`src/rtl/fetch_queue.sv`:
```
// Fetch stage: drives I-cache PCs and buffers returned instructions
// in a small FIFO drained by decode; redirects flush and restart fetch.
module fetch_queue #(
   parameter int ADDR_WIDTH = 26,
   parameter int DEPTH      = 4,
   parameter int RESET_PC   = 0
) (
   input  logic                      clk,
   input  logic                      rst_n,
   input  logic                      i_redirect_valid,
   input  logic [ADDR_WIDTH-1:0]     i_redirect_pc,
   output logic [ADDR_WIDTH-1:0]     o_pc_current,
   output logic [ADDR_WIDTH-1:0]     o_pc_next,
   input  logic                      i_cache_valid,
   input  logic [31:0]               i_cache_data,
   output logic                      o_inst_valid,
   output logic [31:0]               o_inst_data,
   output logic [ADDR_WIDTH-1:0]     o_inst_pc,
   input  logic                      i_inst_ready,
   output logic [$clog2(DEPTH):0]    o_count
);

   localparam int PW = $clog2(DEPTH);
   localparam logic [ADDR_WIDTH-1:0] RST_RAW = ADDR_WIDTH'(RESET_PC);
   localparam logic [PW:0] FULL_CNT = (PW+1)'(DEPTH);

   logic [ADDR_WIDTH-1:0] pc_q, pc_d, pc_inc;
   logic [PW-1:0]         rd_ptr_q, wr_ptr_q;
   logic [PW:0]           count_q, count_d;
   logic [31:0]           mem_data_q [DEPTH];
   logic [ADDR_WIDTH-1:0] mem_pc_q   [DEPTH];
   logic                  full, push, pop;

   assign full = (count_q == FULL_CNT);
   // Decode ready never feeds push, so a full queue stalls fetch
   // even when the head drains in the same cycle.
   assign push = i_cache_valid & ~full & ~i_redirect_valid;
   assign pop  = o_inst_valid & i_inst_ready & ~i_redirect_valid;

   assign pc_inc = pc_q + ADDR_WIDTH'(4);

   always_comb begin
      pc_d = pc_q;
      unique case (1'b1)
         i_redirect_valid: pc_d = {i_redirect_pc[ADDR_WIDTH-1:2], 2'b00};
         push:             pc_d = pc_inc;
         default:          pc_d = pc_q;
      endcase
   end

   always_comb begin
      count_d = count_q;
      if (i_redirect_valid) begin
         count_d = '0;
      end else if (push && !pop) begin
         count_d = count_q + 1'b1;
      end else if (pop && !push) begin
         count_d = count_q - 1'b1;
      end
   end

   always_ff @(posedge clk) begin
      if (!rst_n) begin
         pc_q     <= {RST_RAW[ADDR_WIDTH-1:2], 2'b00};
         rd_ptr_q <= '0;
         wr_ptr_q <= '0;
         count_q  <= '0;
      end else begin
         pc_q    <= pc_d;
         count_q <= count_d;
         if (i_redirect_valid) begin
            rd_ptr_q <= '0;
            wr_ptr_q <= '0;
         end else begin
            if (push) wr_ptr_q <= wr_ptr_q + 1'b1;
            if (pop)  rd_ptr_q <= rd_ptr_q + 1'b1;
         end
      end
   end

   always_ff @(posedge clk) begin
      if (rst_n && push) begin
         mem_data_q[wr_ptr_q] <= i_cache_data;
         mem_pc_q[wr_ptr_q]   <= pc_q;
      end
   end

   assign o_pc_current = pc_q;
   assign o_pc_next    = pc_d;
   assign o_inst_valid = (count_q != '0);
   assign o_inst_data  = mem_data_q[rd_ptr_q];
   assign o_inst_pc    = mem_pc_q[rd_ptr_q];
   assign o_count      = count_q;

endmodule

```
`config.mk`:
```
export PLATFORM = ihp-sg13g2
export DESIGN_NAME = fetch_queue
export DESIGN_NICKNAME = d
export VERILOG_FILES = /design/src/rtl/fetch_queue.sv
export SDC_FILE = /design/constraint.sdc
export NUM_CORES = 1
export LEC_CHECK = 0
export BUFFER_PORTS_ARGS = -buffer_cell sg13g2_buf_1
export CAP_MARGIN = 10
export CORE_MARGIN = 22
export CORE_UTILIZATION = 30
export CTS_CLUSTER_DIAMETER = 80
export DETAILED_ROUTE_END_ITERATION = 8
export PLACE_DENSITY = 0.55
export SETUP_SLACK_MARGIN = 0.05
export SLEW_MARGIN = 20
export SYNTH_ARGS = -nofsm -noshare
export SYNTH_HDL_FRONTEND = slang
export SYNTH_SLANG_ARGS = --single-unit
export TNS_END_PERCENT = 100
```
`constraint.sdc`:
```
create_clock -name clk -period 3.7 [get_ports clk]
set_input_delay 0.185 -clock clk [delete_from_list [all_inputs] [get_ports clk]]
set_output_delay 0.185 -clock clk [all_outputs]
set_load 0.02 [all_outputs]
```
==> results by stage <==
Detailed routing:
- The number of vias per cell is 5.57.
- The final routed wire length divided by cell count is 32.5 um.
- The number of design rule violations left after detail routing is 0.
- The detailed router finished its first iteration with 190 violations.
- The detailed-route via count is 7787.
- The pre-antenna-repair detailed-routing pass consisted of 4 iterations.
- The remaining number of nets flagged by the antenna check after routing is 0.
- The wire length reported by the detailed router is 45400 um.

GRT:
- The number of antenna violations at the first check in global routing came to 0.
- The first global-routing pass estimated 68000 um of wire.
- The Metal4 usage is 0.
- The Metal2 global-route usage is 0.133.
- In the global route stage, overall resource usage came out at 0.0578.
- Entering global routing, the biggest net connects 9 pins.
- The via count of the first global-routing pass is 8744.
- For this run the aggregate overflow at the end of global routing stands at 0.
- The layer flagged by global routing as most heavily used is Metal2.
- For this run, global-route usage on Metal3 was measured as 0.101.

STA:
- Setup repair after global routing left no endpoint under its margin.
- The smallest clock period supported by the final layout is computed as 2310 ps.
- The worst-case clock skew is 6.43 ps.
- The final-report hold violation count is 0.
- The final cycle utilization of the critical path is 0.625.
- The peak clock frequency supported by timing is 0.432 GHz.
- Final hold analysis gives a worst-case slack of 113 ps.
- The number of failing setup endpoints in the final timing report is 0.
- The pin slew with the least headroom to its limit is 746 ps.
- The max-slew violation count is 0.
- The number of max-fanout violations in the final report is 0.
- After routing, the total negative slack on setup checks comes to 0 ps.
- The headroom to the max-slew limit is 0.702.

Job:
- Max-cap violations in this run came to 0.

Layout:
- In the final layout, the share of cells above drive strength 1 is 0.0573.
- The library cells used most frequently in the layout, excluding fill and tap cells, are dfrbpq_1, tiehi, buf_1.
- Summing all multi-input logic gate instances after layout gives 0.00859 mm^2.
- The layout filler cell count is 4697.
- After the last flow step, the layout net total stands at 1450.
- For this run, the share of the core covered by cells in the final layout is 0.366.
- The repair_antennas step left the layout with diodes totalling 0.
- The finished layout holds 1397 standard cells, fillers aside.
- The flip-flop and latch area is 0.0131 mm^2.
- From synthesis to final layout, the design area changed by 20.7%.

Critical path:
- The most prevalent standard cell on the critical path is buf_1.
- The worst register-to-register path begins at o_count[1].
- The cell with the largest stage delay on the worst path is nand4_1.
- STA classifies the critical path startpoint as a register.
- The worst register-to-register path has a depth of 6.
- The number of buffers and inverters on the critical path is 2.
- The signal on the critical path passes through nand4_1 > buf_1 > or2_1 > or4_2 > xnor2_1 > o21ai_1 > buf_1.
- For flop-to-flop paths, the worst setup slack is 1690 ps.
- The endpoint identified for the worst register-to-register timing path is mem_data_q[2][25].
- The arrival time of the worst setup path is 2130 ps.
- The nature of the critical path endpoint is a primary output.
- The kind of cell with the highest combined delay along the critical path is simple AND/OR/NAND/NOR gates.
- The critical path is of the reg2out type.
- Data on the critical path is required at its endpoint by 3510 ps.
- In this run the worst path has a maximum fanout of 8.
- The delay of the slowest cell on the worst path is 510 ps.

Yosys:
- In this run the mean area of a mapped cell was 25.9 um^2.
- For this run, the number of Yosys warnings is 1.
- The sequential cell area fraction in the yosys report is 0.562.
- The most frequently used flop master after synthesis is dfrbpq_1.
- After synthesis, the netlist uses 37 different library cells.
- The mapped cell area is 0.0233 mm^2.
- Counting every instance in the synthesized netlist gives 898.
- Counting flops and latches in the post-synthesis netlist gives 267.

Place:
- The number of port buffers is 174.
- At the end of routability-driven placement, the weighted congestion stood at 0.535.
- Summed over all nets, the half-perimeter wirelength after detailed placement is 35100 um.
- In this run, placement finished with an instance count of 1339.

Clock tree:
- The clock input transition at the sequential cells of the worst setup and hold paths is 20 ps.
- The number of setup buffers added after CTS is 0.
- Counting every sink on the clock net gives 267.
- Clock tree synthesis inserted a total of 46 buffers.
- The number of hold buffers added after cts is 0.
- The library cell used as clock root buffer is buf_16.
- The later pin in the worst-skew pair is clocked with a latency of 270 ps.
- Once the clock tree was built, the resizer swapped 0 gates to a different size.
- The H-tree generated during clock tree synthesis spans 3 levels.
- The TritonCTS clock tree is built.
- The maximum root-to-sink buffer count is 3.

Die:
- The initial core utilization is 0.303.
- The core region is 0.0767 mm^2.
- The floorplan die width is 322 um.
- Pin placement for this block handled 177 I/O pins.
- During tapcell insertion the tool placed 0 well taps.
- After floorplanning, the core was divided into 73 placement rows.
- The die is 322 um tall.
- The die outline area is 0.104 mm^2.

Power:
- For this design the static power due to leakage is 3.21 uW.
- The worst IR drop on VDD is 3660 uV.
- Dividing total power by cell area gives a power density of 289 mW/mm^2.

Hold path:
- The worst-case hold path end point is o_pc_current[7].
- The path type of the worst min-delay path is in2reg.
- The startpoint of the tightest hold check path is i_redirect_pc[7].
- The number of stages on the worst hold path is 3.

Run status:
- The flow ran to the end, and the final reports show no timing, DRC or antenna violations.
-- logic make-up (layout without fill, tap and decap cells) --
family,Yosys count,count (layout),share of synthesized area
flops,267,267,0.562
simple gates,138,138,0.0535
buf+inv,104,337,0.0680
mux,276,276,0.265
other cells,1,267,0.000312
compound gates,90,90,0.0367
xor+xnor,22,22,0.0137
-- metrics by stage --
stage,area [um^2],setup WS [ps],total power (uW)
final,28100,1390,8100
after global routing,28100,1210,8350
after CTS,28100,1360,8170
after detailed placement,25600,1540,5090
after global placement,25600,1560,5080
after floorplan,25200,2220,4880
-- layer usage --
| metal | wire, um | vias up |
|---|---|---|
| Metal1 | - | 4238 |
| Metal2 | 23100 | 3517 |
| Metal3 | 22100 | 32 |
| Metal4 | 136 | 0 |
| Metal5 | 0 | - |
-- registers in the layout, indices dropped and copies added, names as in the netlist, named ones only --
register      flops
o_pc_current     26
wr_ptr_q          2
rd_ptr_q          2
o_count           3
mem_data_q      128
mem_pc_q        104
-- worst reg2reg max path, stage by stage (launching register included) --
cell and delay (ps):
dfrbpq_1 250, nor2_2 110, a21oi_2 180, nand4_1 660, buf_1 290, buf_1 230
mux2_1 180
-- worst max-delay path by stage --
stage | startpoint | endpoint | depth (start not counted)
floorplan | o_pc_current[10] | o_pc_next[23] | 7
global placement | rst_n | mem_data_q[2][22] | 7
detailed placement | rst_n | mem_data_q[2][25] | 7
CTS | o_pc_current[3] | o_pc_next[23] | 7
global route | o_pc_current[3] | o_pc_next[20] | 7
finish | o_pc_current[3] | o_pc_next[23] | 7
-- cell type report --
class	instances	area share
inverter	16	0.00317
clock inverter	3	0.000647
clock buffer	55	0.0866
timing repair buffer	263	0.0684
tie	267	0.0691
multi-input combinational	526	0.306
sequential	267	0.466
-- where the power goes --
group	switching, uW	total, uW	internal [uW]
clock	951	3060	2100
combinational	331	646	314
sequential	107	4400	4290
-- synth_stat cells (all sizes together), types with 12 or more instances --
cell type | instances | area share
o21ai | 53 | 0.021
dfrbpq | 267 | 0.56
buf | 88 | 0.064
nand2 | 50 | 0.016
mux2 | 218 | 0.17
nor3 | 12 | 0.0047
a21oi | 33 | 0.014
nor2 | 26 | 0.0084
inv | 16 | 0.0038
mux4 | 58 | 0.095
xnor2 | 15 | 0.0094
(Power assumes the default switching activity.)
